### src/rtl/alarm_sequencer.sv
// rtl/alarm_sequencer.sv - alarm FSM: armed, ringing, snooze and dismiss-game phases for the mm:ss clock
module alarm_sequencer #(
    parameter int RING_TIMEOUT_S = 60,
    parameter int SNOOZE_S       = 300,
    parameter int GAME_TIMEOUT_S = 30
) (
    input  logic        clk,
    input  logic        reset,
    input  logic        tick_1hz,
    input  logic [15:0] current_time,
    input  logic [15:0] alarm_time,
    input  logic        alarm_enable,
    input  logic        snooze_btn,
    input  logic        dismiss_btn,
    input  logic        game_pass,
    input  logic        game_fail,
    output logic [2:0]  alarm_state,
    output logic        snooze_active,
    output logic        alarm_missed,
    output logic [15:0] game_countdown
);

    typedef enum logic [2:0] {
        S_OFF,
        S_ARMED,
        S_SNOOZE,
        S_RINGING,
        S_GAME
    } state_t;

    localparam logic [9:0] RING_LIM    = 10'(RING_TIMEOUT_S);
    localparam logic [9:0] SNOOZE_INIT = 10'(SNOOZE_S);
    localparam logic [7:0] GAME_BCD    = {4'(GAME_TIMEOUT_S / 10), 4'(GAME_TIMEOUT_S % 10)};

    state_t     r_state;
    logic       r_match_q;
    logic [9:0] r_ring_cnt;
    logic [9:0] r_snooze_cnt;
    logic [7:0] r_game;
    logic [2:0] r_alarm_state;
    logic       r_snooze_active;
    logic       r_missed;

    logic       w_match;
    logic       w_fire;
    logic [7:0] w_game_dec;

    // Rising edge of the match only, so a held match rings once.
    assign w_match = (current_time == alarm_time);
    assign w_fire  = w_match & ~r_match_q;

    assign w_game_dec = (r_game[3:0] == 4'd0) ? {r_game[7:4] - 4'd1, 4'd9}
                                              : {r_game[7:4], r_game[3:0] - 4'd1};

    always_ff @(posedge clk or posedge reset) begin
        if (reset) begin
            r_state         <= S_OFF;
            r_match_q       <= 1'b0;
            r_ring_cnt      <= 10'd0;
            r_snooze_cnt    <= 10'd0;
            r_game          <= 8'h00;
            r_alarm_state   <= 3'b000;
            r_snooze_active <= 1'b0;
            r_missed        <= 1'b0;
        end else begin
            r_match_q <= w_match;
            if (!alarm_enable) begin
                r_state         <= S_OFF;
                r_alarm_state   <= 3'b000;
                r_snooze_active <= 1'b0;
                r_missed        <= 1'b0;
                r_game          <= 8'h00;
            end else begin
                case (r_state)
                    S_OFF: begin
                        r_state       <= S_ARMED;
                        r_alarm_state <= 3'b001;
                    end
                    S_ARMED: begin
                        if (w_fire) begin
                            r_state       <= S_RINGING;
                            r_alarm_state <= 3'b010;
                            r_ring_cnt    <= 10'd0;
                            r_missed      <= 1'b0;
                        end
                    end
                    S_RINGING: begin
                        if (dismiss_btn) begin
                            r_state       <= S_GAME;
                            r_alarm_state <= 3'b100;
                            r_game        <= GAME_BCD;
                        end else if (snooze_btn) begin
                            r_state         <= S_SNOOZE;
                            r_alarm_state   <= 3'b001;
                            r_snooze_active <= 1'b1;
                            r_snooze_cnt    <= SNOOZE_INIT;
                        end else if (tick_1hz) begin
                            if (r_ring_cnt + 10'd1 == RING_LIM) begin
                                r_state       <= S_ARMED;
                                r_alarm_state <= 3'b001;
                                r_missed      <= 1'b1;
                            end else begin
                                r_ring_cnt <= r_ring_cnt + 10'd1;
                            end
                        end
                    end
                    S_SNOOZE: begin
                        if (tick_1hz) begin
                            if (r_snooze_cnt == 10'd1) begin
                                r_state         <= S_RINGING;
                                r_alarm_state   <= 3'b010;
                                r_snooze_active <= 1'b0;
                                r_ring_cnt      <= 10'd0;
                                r_snooze_cnt    <= 10'd0;
                            end else begin
                                r_snooze_cnt <= r_snooze_cnt - 10'd1;
                            end
                        end
                    end
                    S_GAME: begin
                        if (game_pass) begin
                            r_state       <= S_ARMED;
                            r_alarm_state <= 3'b001;
                            r_game        <= 8'h00;
                        end else if (game_fail || (tick_1hz && r_game == 8'h01)) begin
                            r_state       <= S_RINGING;
                            r_alarm_state <= 3'b010;
                            r_ring_cnt    <= 10'd0;
                            r_game        <= 8'h00;
                        end else if (tick_1hz) begin
                            r_game <= w_game_dec;
                        end
                    end
                    default: begin
                        r_state       <= S_OFF;
                        r_alarm_state <= 3'b000;
                    end
                endcase
            end
        end
    end

    assign alarm_state    = r_alarm_state;
    assign snooze_active  = r_snooze_active;
    assign alarm_missed   = r_missed;
    assign game_countdown = {8'h00, r_game};

endmodule

### config.mk
export PLATFORM = asap7
export DESIGN_NAME = alarm_sequencer
export DESIGN_NICKNAME = d
export VERILOG_FILES = /design/src/rtl/alarm_sequencer.sv
export SDC_FILE = /design/constraint.sdc
export NUM_CORES = 1
export LEC_CHECK = 0
export BUFFER_PORTS_ARGS = -buffer_cell BUFx2_ASAP7_75t_R
export CORE_ASPECT_RATIO = 1.4
export CORE_MARGIN = 0.5
export CORE_UTILIZATION = 56
export CORNER = TC
export CTS_CLUSTER_DIAMETER = 15
export DETAILED_ROUTE_END_ITERATION = 10
export HOLD_SLACK_MARGIN = 3.0
export PLACE_DENSITY = 0.87
export SKIP_LAST_GASP = 1
export SLEW_MARGIN = 20
export SYNTH_ARGS = -nofsm -noshare
export SYNTH_HDL_FRONTEND = slang
export SYNTH_SLANG_ARGS = --single-unit
### constraint.sdc
# times in ps, capacitances in fF
create_clock -name clk -period 330 [get_ports clk]
set_input_delay 33 -clock clk [delete_from_list [all_inputs] [get_ports clk]]
set_output_delay 33 -clock clk [all_outputs]
set_load 2 [all_outputs]
After elaboration in Yosys (flattened, before gate mapping)
Cells that the tools add are included.
{ "totals": {"register_bits": 37, "output_inout_bits": 21, "word_cells": 118} }
{ "classes": {"n_addsub": 4, "eq_ne": 35, "muxes": 55, "n_bitwise": 2, "reduce_logical": 13} }
{ "ops": {"columns": ["cell", "count"], "rows": [
  ["$mux W10", 13],
  ["$mux W3", 18],
  ["$mux W8", 6],
  ["$pmux W10 S4", 1],
  ["$pmux W3 S5", 2],
  ["$ne A3 B3 Y1 const B", 9],
  ["$ne A2 B2 Y1 const B", 10],
  ["$ne A5 B5 Y1 const B", 4],
  ["$pmux W10 S2", 1],
  ["$eq A16 B16 Y1", 1],
  ["$pmux W8 S2", 1],
  ["$reduce_and A6 Y1", 2],
  ["$mux W1", 11],
  ["$reduce_and A11 Y1", 1],
  ["$add A10 B1 Y10 const B", 1],
  ["$eq A10 B1 Y1 const B", 1],
  ["$eq A10 B6 Y1 const B", 1],
  ["$reduce_and A5 Y1", 2],
  ["$sub A10 B1 Y10 const B", 1],
  ["$ne A3 B1 Y1 const B", 3],
  ["$eq A8 B1 Y1 const B", 1],
  ["$sub A4 B1 Y4 const B", 2],
  ["$eq A3 B2 Y1 const B", 2],
  ["$logic_not A4 Y1", 1],
  ["other kinds (13)", 14]
]} }

Depth between registers and ports, before layout
Gate-level depths: netlist of the first run.
{ "depth": {"depth_word": 8, "mapped_depth": 8, "depth_no_buf": 6} }

Worst setup path after synthesis of the first run
Ideal clock, no wire load.
{ "synth_timing": {"kind": "register to register", "startpoint": "register r_game[2]", "endpoint": "register r_ring_cnt[1]", "setup_time_ps": 20.8, "t_arrival_ps": 287.3, "required_time_ps": 309.2, "setup_slack_ps": 21.8, "stages_incl_launch_ff": 8, "synth_period_minus_slack_ps": 308.2, "cell_sequence": "DFFASRHQNx1 -> AND3x1 -> AND5x1 -> OR4x1 -> OA211x2 -> BUFx6f -> NAND3x1 -> AO221x2"} }
{ "synth_via": {"elab_chain_len": 5} }
{ "synth_lines": {"columns": ["item", "line_no", "source"], "rows": [
  ["from (decl)", "39", "logic [7:0] r_game;"],
  ["from (signal assigned)", "131", "r_game <= w_game_dec;"],
  ["$eq A8 B1 Y1", "125", "end else if (game_fail || (tick_1hz && r_game == 8'h01)) begin"],
  ["$logic_and A1 B1 Y1", "125", null],
  ["$logic_or A1 B1 Y1", "125", null],
  ["$ne A2 B2 Y1 (no source line)", null, null],
  ["$reduce_and A11 Y1 (no source line)", null, null],
  ["to (signal assigned)", "103", "r_ring_cnt <= r_ring_cnt + 10'd1;"],
  ["to (decl)", "37", "logic [9:0] r_ring_cnt;"]
]} }
Every way passes these cells.
A chain may end at the register's enable or synchronous reset.

Worst setup path after layout of the first run
{ "layout_timing": {"startpoint": "register r_ring_cnt[4]", "endpoint": "register r_ring_cnt[7]"} }
{ "layout_via": {"elab_chain_len": 6, "word_cells_on_any_way": 9, "classes_between": "add/sub: 1; eq/ne: 2; mux: 5; reduce/logical: 1"} }
{ "layout_lines": {"columns": ["item", "line_no", "source"], "rows": [
  ["$add A10 B1 Y10 *", "98, 103", null],
  ["$mux W10", "98", "if (r_ring_cnt + 10'd1 == RING_LIM) begin"],
  ["$mux W10", "97", "end else if (tick_1hz) begin"],
  ["$mux W10", "92", "end else if (snooze_btn) begin"],
  ["$mux W10", "88", "if (dismiss_btn) begin"],
  ["$pmux W10 S4", "74", "case (r_state)"]
]} }
Mark *: on every way between the ends. The rest lies on a longest branch, timed or not. The select of a mux whose other input is x is not followed.

==> metrics.txt, run 1 <==
# TYPE chip_impl_metric gauge
chip_impl_metric{name="finalSetupTns",unit="ps"} 0
chip_impl_info{name="setup.worst_path.start_class",value="flip-flop"} 1
chip_impl_metric{name="worst-r2r-setup-slack",unit="ps"} 10
chip_impl_metric{name="p_per_area",unit="nW/µm²"} 10400
chip_impl_metric{name="register_to_register_path_depth",unit=""} 5
chip_impl_metric{name="die_width",unit="µm"} 8.07
chip_impl_metric{name="vias_after_detailed_routing",unit=""} 2977
chip_impl_metric{name="power_report.internal_total",unit="µW"} 306
chip_impl_metric{name="flow.area_growth_from_synthesis",unit="%"} 22.4
chip_impl_metric{name="grt_overflow",unit=""} 0
chip_impl_metric{name="static-leakage-power",unit="nW"} 35.0
chip_impl_info{name="worstReg2RegStart",value="r_ring_cnt[4]$_DFFE_PP0P_"} 1
chip_impl_metric{name="timing.max_slew.rel_slack",unit=""} 0.658
chip_impl_info{name="crit_type",value="flip-flop to flip-flop"} 1
chip_impl_metric{name="power.share.switching",unit=""} 0.387
chip_impl_metric{name="power.clock.fraction",unit=""} 0.191
chip_impl_metric{name="power.share.combinational",unit=""} 0.500
chip_impl_metric{name="ant_diodes",unit=""} 0
chip_impl_metric{name="synth.yosys.seq_area_share",unit=""} 0.348
chip_impl_metric{name="postSynthAreaPerCell",unit="µm²"} 0.137
chip_impl_metric{name="fin_skew",unit="ps"} 6.03
chip_impl_metric{name="post_cts.repair.setup_buffers",unit=""} 0
chip_impl_metric{name="cts.htree.levels",unit=""} 2
chip_impl_metric{name="wire_per_inst",unit="µm"} 1.57
chip_impl_metric{name="worstSetupPathDepth",unit=""} 5
chip_impl_metric{name="first_pass_grt_wire_length",unit="mm"} 1.25
chip_impl_metric{name="hold-worst-slack",unit="ps"} 8.36
chip_impl_metric{name="placeableCoreArea",unit="µm²"} 68.2
chip_impl_metric{name="fillCellCount",unit=""} 356
chip_impl_metric{name="clock_path_buffers",unit=""} 2
chip_impl_metric{name="routed_wirelength",unit="µm"} 729
chip_impl_metric{name="ir_drop",unit="mV"} 2.67
chip_impl_metric{name="drt_drc_violations_left",unit=""} 0
chip_impl_metric{name="clkSinkCount",unit=""} 36
chip_impl_info{name="path_cells",value="OR5x1, OR5x1, OR2x2, NAND3x1, AO221x2"} 1
chip_impl_metric{name="ys_seq_elements",unit=""} 36
chip_impl_metric{name="ant_nets",unit=""} 0
chip_impl_metric{name="min_period_over_period",unit=""} 0.969
chip_impl_metric{name="mappedNetlistArea",unit="µm²"} 39.2
chip_impl_metric{name="drt_first_pass_iters",unit=""} 2
chip_impl_metric{name="netlist-cell-type-count",unit=""} 46
chip_impl_metric{name="fp.dieArea",unit="µm²"} 88.0
chip_impl_metric{name="final-setup-viol-count",unit=""} 0
chip_impl_metric{name="die_height",unit="µm"} 10.9
chip_impl_metric{name="share_of_post_route_cells_with_drive_strength_above_1",unit=""} 0.413
chip_impl_metric{name="drt_iter0_drc",unit=""} 43
chip_impl_metric{name="final_nets",unit=""} 431
chip_impl_metric{name="clock_input_transition_at_the_sequential_cells_of_the_worst_setup_and_hold_paths",unit="ps"} 37
chip_impl_metric{name="critical_path_buf_inv_count",unit=""} 0
chip_impl_metric{name="asyncSetResetFlopFracSynth",unit=""} 1.00
chip_impl_metric{name="slowest_delay",unit="ps"} 76
chip_impl_info{name="crit-reg2reg-capture",value="r_ring_cnt[7]$_DFFE_PP0P_"} 1
chip_impl_metric{name="final_cell_area",unit="µm²"} 48.0
chip_impl_metric{name="layout.core_utilization",unit=""} 0.704
chip_impl_metric{name="first_global_vias",unit=""} 2999
chip_impl_metric{name="drv_cap",unit=""} 0
chip_impl_metric{name="sequential_cell_area_in_the_final_layout",unit="µm²"} 13.6
chip_impl_info{name="worst_path_most_repeated_cell",value="OR5x1"} 1
chip_impl_metric{name="placement_rows",unit=""} 36
chip_impl_info{name="setup_repair_after_global_routing_missed_its_margin",value="false"} 1
chip_impl_metric{name="final_cell_count_no_fill",unit=""} 464
chip_impl_metric{name="io_pins",unit=""} 61
chip_impl_metric{name="pin_count_of_the_biggest_net_entering_global_routing",unit=""} 37
chip_impl_metric{name="critical_path.max_fanout",unit=""} 9
chip_impl_info{name="tritoncts",value="built"} 1
chip_impl_metric{name="cts_made_buffers",unit=""} 5
chip_impl_info{name="cts_root_buf",value="BUFx2"} 1
chip_impl_info{name="synth_top_flop_cell",value="DFFASRHQNx1"} 1
chip_impl_info{name="cp-endpoint",value="r_ring_cnt[7]$_DFFE_PP0P_"} 1
chip_impl_metric{name="area_of_combinational_cells_with_multiple_inputs",unit="µm²"} 22.1
chip_impl_metric{name="floorplan.initialDensity",unit=""} 0.575
chip_impl_metric{name="period_needed",unit="ps"} 320
chip_impl_info{name="timing.critical_path.slowest_stage_cell",value="DFFASRHQNx1"} 1
chip_impl_metric{name="maxClockFrequency",unit="GHz"} 3.13
chip_impl_metric{name="synthCells",unit=""} 287
chip_impl_metric{name="routed_via_density",unit=""} 6.42
chip_impl_metric{name="worstPathRequired",unit="ps"} 367
chip_impl_metric{name="routabilityCongestion",unit=""} 0.532
chip_impl_info{name="outcome",value="completed"} 1
chip_impl_metric{name="cts_hold_repair.buffers",unit=""} 0
chip_impl_metric{name="post_place_worst_slack",unit="ps"} 17.3
chip_impl_metric{name="finalMaxSlewViolations",unit=""} 0
chip_impl_info{name="critical_path.top_delay_family",value="simple AND/OR/NAND/NOR gates"} 1
chip_impl_info{name="hold_path.class",value="input port to async pin"} 1
chip_impl_metric{name="io_buffer_count",unit=""} 52
chip_impl_info{name="worstSetupStartpoint",value="r_ring_cnt[4]$_DFFE_PP0P_"} 1
chip_impl_metric{name="clock_latency",unit="ps"} 54
chip_impl_metric{name="ys.warnings.count",unit=""} 1
chip_impl_metric{name="worst-slew-pin-transition",unit="ps"} 109
chip_impl_metric{name="post-layout-total-power",unit="µW"} 499
chip_impl_metric{name="hold_violations",unit=""} 0
chip_impl_info{name="endpoint_kind",value="flip-flop"} 1
chip_impl_metric{name="grt_use_total",unit=""} 0.108
chip_impl_metric{name="detailed_place.area",unit="µm²"} 47.1
chip_impl_metric{name="placed_cells",unit=""} 456
chip_impl_metric{name="cts_resized",unit=""} 0
chip_impl_metric{name="critical_path_arrival",unit="ps"} 356
chip_impl_metric{name="p_switching",unit="µW"} 193
chip_impl_metric{name="detailed_place_hpwl",unit="µm"} 590
chip_impl_metric{name="finalWorstSetupSlack",unit="ps"} 10.2
chip_impl_metric{name="seqPwrFrac",unit=""} 0.309
cell usage after synthesis (3+ instances only):
cell | count | area [µm²]
DFFASRHQNx1 | 36 | 13.6
XOR2x2 | 11 | 1.76
OA211x2 | 4 | 0.467
OR3x1 | 11 | 0.962
OAI21x1 | 3 | 0.350
AOI21x1 | 7 | 0.816
AOI211x1 | 3 | 0.525
AND4x1 | 12 | 1.22
AO21x1 | 13 | 1.14
AND2x2 | 11 | 0.962
INVx1 | 33 | 1.44
OR2x2 | 6 | 0.525
XNOR2x2 | 10 | 1.60
NAND2x1 | 12 | 1.05
OR5x1 | 4 | 0.467
AND3x1 | 16 | 1.40
AND5x1 | 3 | 0.350
NOR2x1 | 19 | 1.66
OR4x1 | 6 | 0.612
BUFx6f | 5 | 0.729
OA21x2 | 14 | 1.43
AO221x2 | 6 | 0.962
BUFx2 | 12 | 0.875
registers in the layout, summed over array words and instances (netlist names):
register,flops
alarm_missed,1
r_game,8
r_snooze_cnt,10
r_ring_cnt,10
snooze_active,1
r_match_q,1
alarm_state,3
r_state,2
layout by cell type, fill, tap and decap left out, types with 2 or more instances in the layout:
cell         netlist  routed
AND5x1             3       3
AND5x2             2       2
AND3x1            16      16
OR5x1              4       4
AND3x2             2       2
XNOR2x1            2       2
AND2x2            11      11
OA21x2            14      14
BUFx3              0      21
OAI21x1            3       3
BUFx2             12      57
TIEHIx1            1      36
AND2x4             2       2
OA211x2            4       4
AO21x1            13      13
INVx3              2       2
NAND3x1            2       2
OR2x2              6       6
AO221x2            6       6
BUFx10             0       2
XOR2x2            11      11
AND4x1            12      12
NOR2x1            19      19
OR3x1             11      11
NAND2x1           12      12
INVx1             33      33
AOI211x1           3       3
OR4x1              6       6
TIELOx1            1       8
INVx2              2       2
DFFASRHQNx1       36      36
AOI21x1            7       7
XNOR2x2           10      10
per-layer routing:
layer,wire (µm),GRT usage,vias up,share of wire
M1,-,-,1158,-
M2,221,0.201,1601,0.30
M3,418,0.249,175,0.57
M4,53,0.0271,43,0.073
M5,35,0.0421,0,0.048
M6,0,0,0,0
M7,0,0,-,0
power by group through the flow:
stage / clock network [mW] / registers (mW) / logic (mW)
2_1_floorplan: 0 / 0.164 / 0.193
5_1_grt: 0.0993 / 0.155 / 0.260
4_1_cts: 0.0963 / 0.154 / 0.249
3_3_place_gp: 0 / 0.157 / 0.245
3_5_place_dp: 0 / 0.157 / 0.248
6_report: 0.0950 / 0.154 / 0.250
final cells by class:
cell class | count | area share
clock buffer | 8 | 0.0197
inverter | 37 | 0.0355
multi-input combinational | 194 | 0.460
sequential | 36 | 0.284
tap | 72 | 0.0437
tie | 44 | 0.0401
timing repair buffer | 73 | 0.117
tightest hold or removal path, delay by kind of cell:
kind	cells	cell delay [ps]
buffers and inverters	3	71
worst min path at each step:
stage | slack, ps | from | depth (start not counted) | to
detailed placement | 64 | alarm_missed$_DFFE_PP0P_ | 1 | alarm_missed$_DFFE_PP0P_
finish | 8 | reset | 3 | r_ring_cnt[0]$_DFFE_PP0P_
floorplan | 47 | snooze_btn | 1 | snooze_active$_DFFE_PP0P_
global route | 6 | snooze_btn | 2 | snooze_active$_DFFE_PP0P_
global placement | 64 | r_snooze_cnt[0]$_DFFE_PP0P_ | 1 | r_snooze_cnt[0]$_DFFE_PP0P_
CTS | 8 | snooze_btn | 2 | snooze_active$_DFFE_PP0P_
cell families (layout without fill, tap and decap cells):
group,count (synthesis),in the layout,share of synthesized area
other,2,44,0.00223
AOI/OAI and AO/OA,61,61,0.191
xor gates and xnor gates,23,23,0.0948
buffers and inverters,55,118,0.0873
DFF,36,36,0.348
and+or+nand+nor,110,110,0.277
No activity file was read; power rests on OpenSTA's default activity.
==> run 2: changes to the inputs <==
--- a/config.mk
+++ b/config.mk
@@ -13,7 +13,7 @@
 export CTS_CLUSTER_DIAMETER = 15
 export DETAILED_ROUTE_END_ITERATION = 10
 export HOLD_SLACK_MARGIN = 3.0
-export PLACE_DENSITY = 0.87
+export PLACE_DENSITY_LB_ADDON = 0.1
 export SKIP_LAST_GASP = 1
 export SLEW_MARGIN = 20
 export SYNTH_ARGS = -nofsm -noshare
==> run 2 against run 1 <==
Net effect: global-route usage decreased by 0.53 points; total power decreased by 3.0%; non-clock buffer count increased by 3; clock power decreased by 21%; largest power group unchanged; via count unchanged; maximum frequency decreased by 0.90%; highest routed layer unchanged; clock skew increased by 0.88 ps; cell count increased by 0.65%.
==> metrics.txt, run 2 (synthesis results as in run 1) <==
# TYPE chip_impl_metric gauge
chip_impl_info{name="setup_repair_after_global_routing_missed_its_margin",value="false"} 1
chip_impl_metric{name="fin_skew",unit="ps"} 6.91
chip_impl_metric{name="final_nets",unit=""} 434
chip_impl_metric{name="cts_made_buffers",unit=""} 5
chip_impl_metric{name="clock_path_buffers",unit=""} 2
chip_impl_metric{name="p_per_area",unit="nW/µm²"} 10000
chip_impl_metric{name="hold_violations",unit=""} 0
chip_impl_metric{name="detail_route.wirelength.m2",unit="µm"} 234
chip_impl_metric{name="first_global_vias",unit=""} 2902
chip_impl_metric{name="finalWorstSetupSlack",unit="ps"} 7.34
chip_impl_info{name="endpoint_kind",value="flip-flop"} 1
chip_impl_info{name="cts_root_buf",value="BUFx2"} 1
chip_impl_metric{name="pin_count_of_the_biggest_net_entering_global_routing",unit=""} 37
chip_impl_metric{name="drt_iter0_drc",unit=""} 53
chip_impl_metric{name="critical_path_arrival",unit="ps"} 359
chip_impl_metric{name="io_buffer_count",unit=""} 52
chip_impl_metric{name="drv_cap",unit=""} 0
chip_impl_metric{name="die_width",unit="µm"} 8.07
chip_impl_info{name="mostFrequentLayoutCell",value="BUFx2"} 1
chip_impl_info{name="worstReg2RegStart",value="r_ring_cnt[0]$_DFFE_PP0P_"} 1
chip_impl_metric{name="floorplan.initialDensity",unit=""} 0.575
chip_impl_metric{name="drt_drc_violations_left",unit=""} 0
chip_impl_metric{name="fillCellCount",unit=""} 402
chip_impl_metric{name="worst-r2r-setup-slack",unit="ps"} 7
chip_impl_metric{name="cts_resized",unit=""} 0
chip_impl_metric{name="wl_m3",unit="µm"} 413
chip_impl_metric{name="ir_drop",unit="mV"} 3.13
chip_impl_metric{name="wl_m4",unit="µm"} 46
chip_impl_metric{name="post_place_worst_slack",unit="ps"} 15.1
chip_impl_metric{name="static-leakage-power",unit="nW"} 35.4
chip_impl_metric{name="worstPathRequired",unit="ps"} 366
chip_impl_metric{name="final_cell_area",unit="µm²"} 48.2
chip_impl_metric{name="grt_overflow",unit=""} 0
chip_impl_metric{name="routed_via_density",unit=""} 6.37
chip_impl_metric{name="finalSetupTns",unit="ps"} 0
chip_impl_metric{name="register_to_register_path_depth",unit=""} 6
chip_impl_metric{name="drt_first_pass_iters",unit=""} 4
chip_impl_info{name="largestRegisters",value="r_ring_cnt (10), r_snooze_cnt (10), r_game (8)"} 1
chip_impl_metric{name="timing.max_slew.rel_slack",unit=""} 0.651
chip_impl_metric{name="vias_after_detailed_routing",unit=""} 2977
chip_impl_info{name="hold_path.class",value="input port to async pin"} 1
chip_impl_metric{name="power_report.internal_total",unit="µW"} 288
chip_impl_info{name="mostFrequentLayoutCells",value="58 x BUFx2, 36 x DFFASRHQNx1, 36 x TIEHIx1"} 1
chip_impl_metric{name="flow.area_growth_from_synthesis",unit="%"} 22.9
chip_impl_metric{name="placement_rows",unit=""} 36
chip_impl_metric{name="cts.htree.levels",unit=""} 2
chip_impl_metric{name="detailed_place_hpwl",unit="µm"} 586
chip_impl_metric{name="post_cts.repair.setup_buffers",unit=""} 0
chip_impl_metric{name="min_period_over_period",unit=""} 0.978
chip_impl_metric{name="cts_hold_repair.buffers",unit=""} 0
chip_impl_metric{name="placeableCoreArea",unit="µm²"} 68.2
chip_impl_metric{name="clock_input_transition_at_the_sequential_cells_of_the_worst_setup_and_hold_paths",unit="ps"} 39
chip_impl_metric{name="power.share.combinational",unit=""} 0.532
chip_impl_metric{name="power.clock.fraction",unit=""} 0.156
chip_impl_metric{name="maxClockFrequency",unit="GHz"} 3.10
chip_impl_metric{name="clkSinkCount",unit=""} 36
chip_impl_metric{name="detailed_place.area",unit="µm²"} 47.4
chip_impl_metric{name="io_pins",unit=""} 61
chip_impl_metric{name="clock_latency",unit="ps"} 55
chip_impl_info{name="setup.worst_path.start_class",value="flip-flop"} 1
chip_impl_metric{name="routed_wirelength",unit="µm"} 721
chip_impl_info{name="outcome",value="completed"} 1
chip_impl_metric{name="final-setup-viol-count",unit=""} 0
chip_impl_metric{name="seqPwrFrac",unit=""} 0.313
chip_impl_metric{name="ant_diodes",unit=""} 0
chip_impl_metric{name="period_needed",unit="ps"} 323
chip_impl_info{name="crit-reg2reg-capture",value="alarm_state[0]$_DFFE_PP0P_"} 1
chip_impl_metric{name="share_of_post_route_cells_with_drive_strength_above_1",unit=""} 0.420
chip_impl_metric{name="grt_use_total",unit=""} 0.102
chip_impl_metric{name="ant_nets",unit=""} 0
chip_impl_metric{name="critical_path.max_fanout",unit=""} 6
chip_impl_metric{name="routabilityCongestion",unit=""} 0.532
chip_impl_metric{name="fp.dieArea",unit="µm²"} 88.0
chip_impl_metric{name="p_switching",unit="µW"} 195
chip_impl_metric{name="worst-slew-pin-transition",unit="ps"} 112
chip_impl_metric{name="first_pass_grt_wire_length",unit="mm"} 1.19
chip_impl_metric{name="die_height",unit="µm"} 10.9
chip_impl_info{name="crit_type",value="flip-flop to flip-flop"} 1
chip_impl_info{name="tritoncts",value="built"} 1
chip_impl_metric{name="finalMaxSlewViolations",unit=""} 0
chip_impl_metric{name="wire_per_inst",unit="µm"} 1.54
chip_impl_metric{name="power.share.switching",unit=""} 0.404
## run 2: cell types whose count changed in the layout (fill, tap and decap cells not counted), sizes merged
cell / previous run / this run
BUF: 81 / 83
INV: 37 / 38
## run 2: worst max-delay path, cell delays in order (launching register included)
cell	delay (ps)
DFFASRHQNx1	80
OR5x1	45
OR5x1	63
OA211x2	39
AO211x2	29
NOR2x1	20
OA21x2	26
## run 2: area by class of cell
class,count,area (µm²),share of cell area
well taps,72,2.10,0.0435
flip-flops and latches,36,13.6,0.283
repair buffers,76,5.95,0.123
clock inverters,1,0.0875,0.00181
inverters,37,1.71,0.0354
clock buffers,7,0.612,0.0127
tie cells,44,1.92,0.0399
multi-input cells,194,22.2,0.460
## run 2: per-layer routing
| metal | vias up | global-route usage | part of all wire |
|---|---|---|---|
| M3 | 165 | 0.241 | 0.57 |
| M1 | 1163 | - | - |
| M5 | 0 | 0.0311 | 0.036 |
| M2 | 1607 | 0.193 | 0.32 |
| M6 | 0 | 0 | 0 |
| M4 | 42 | 0.0276 | 0.064 |
| M7 | - | 0 | 0 |
## run 2: power groups by stage
stage                     registers (mW)  logic, mW  clock network (mW)
after floorplan                    0.164      0.193                   0
after global placement             0.154      0.252                   0
after detailed placement           0.155      0.254                   0
after CTS                          0.151      0.255              0.0754
after global routing               0.153      0.268              0.0788
final                              0.151      0.257              0.0753
## run 2: stage by stage
step | hold slack (ps) | power (mW) | cells | utilization
2_1_floorplan | 47.2 | 0.357 | 329 | -
3_3_place_gp | 61.2 | 0.406 | 459 | 0.695
3_5_place_dp | 61.5 | 0.409 | 459 | 0.695
6_report | 8.09 | 0.483 | 467 | 0.707
5_1_grt | 5.73 | 0.500 | 467 | 0.707
4_1_cts | 7.79 | 0.482 | 467 | 0.705
## run 2: worst max path at each step
stage	start	end	slack [ps]	cells past startpoint
3_3_place_gp	r_game[4]$_DFFE_PP0P_	r_ring_cnt[6]$_DFFE_PP0P_	21	6
2_1_floorplan	r_game[2]$_DFFE_PP0P_	r_ring_cnt[1]$_DFFE_PP0P_	22	7
5_1_grt	r_ring_cnt[0]$_DFFE_PP0P_	alarm_state[0]$_DFFE_PP0P_	4	6
4_1_cts	r_ring_cnt[0]$_DFFE_PP0P_	alarm_state[0]$_DFFE_PP0P_	10	6
3_5_place_dp	r_game[4]$_DFFE_PP0P_	r_ring_cnt[7]$_DFFE_PP0P_	15	6
6_report	r_ring_cnt[0]$_DFFE_PP0P_	alarm_state[0]$_DFFE_PP0P_	7	6
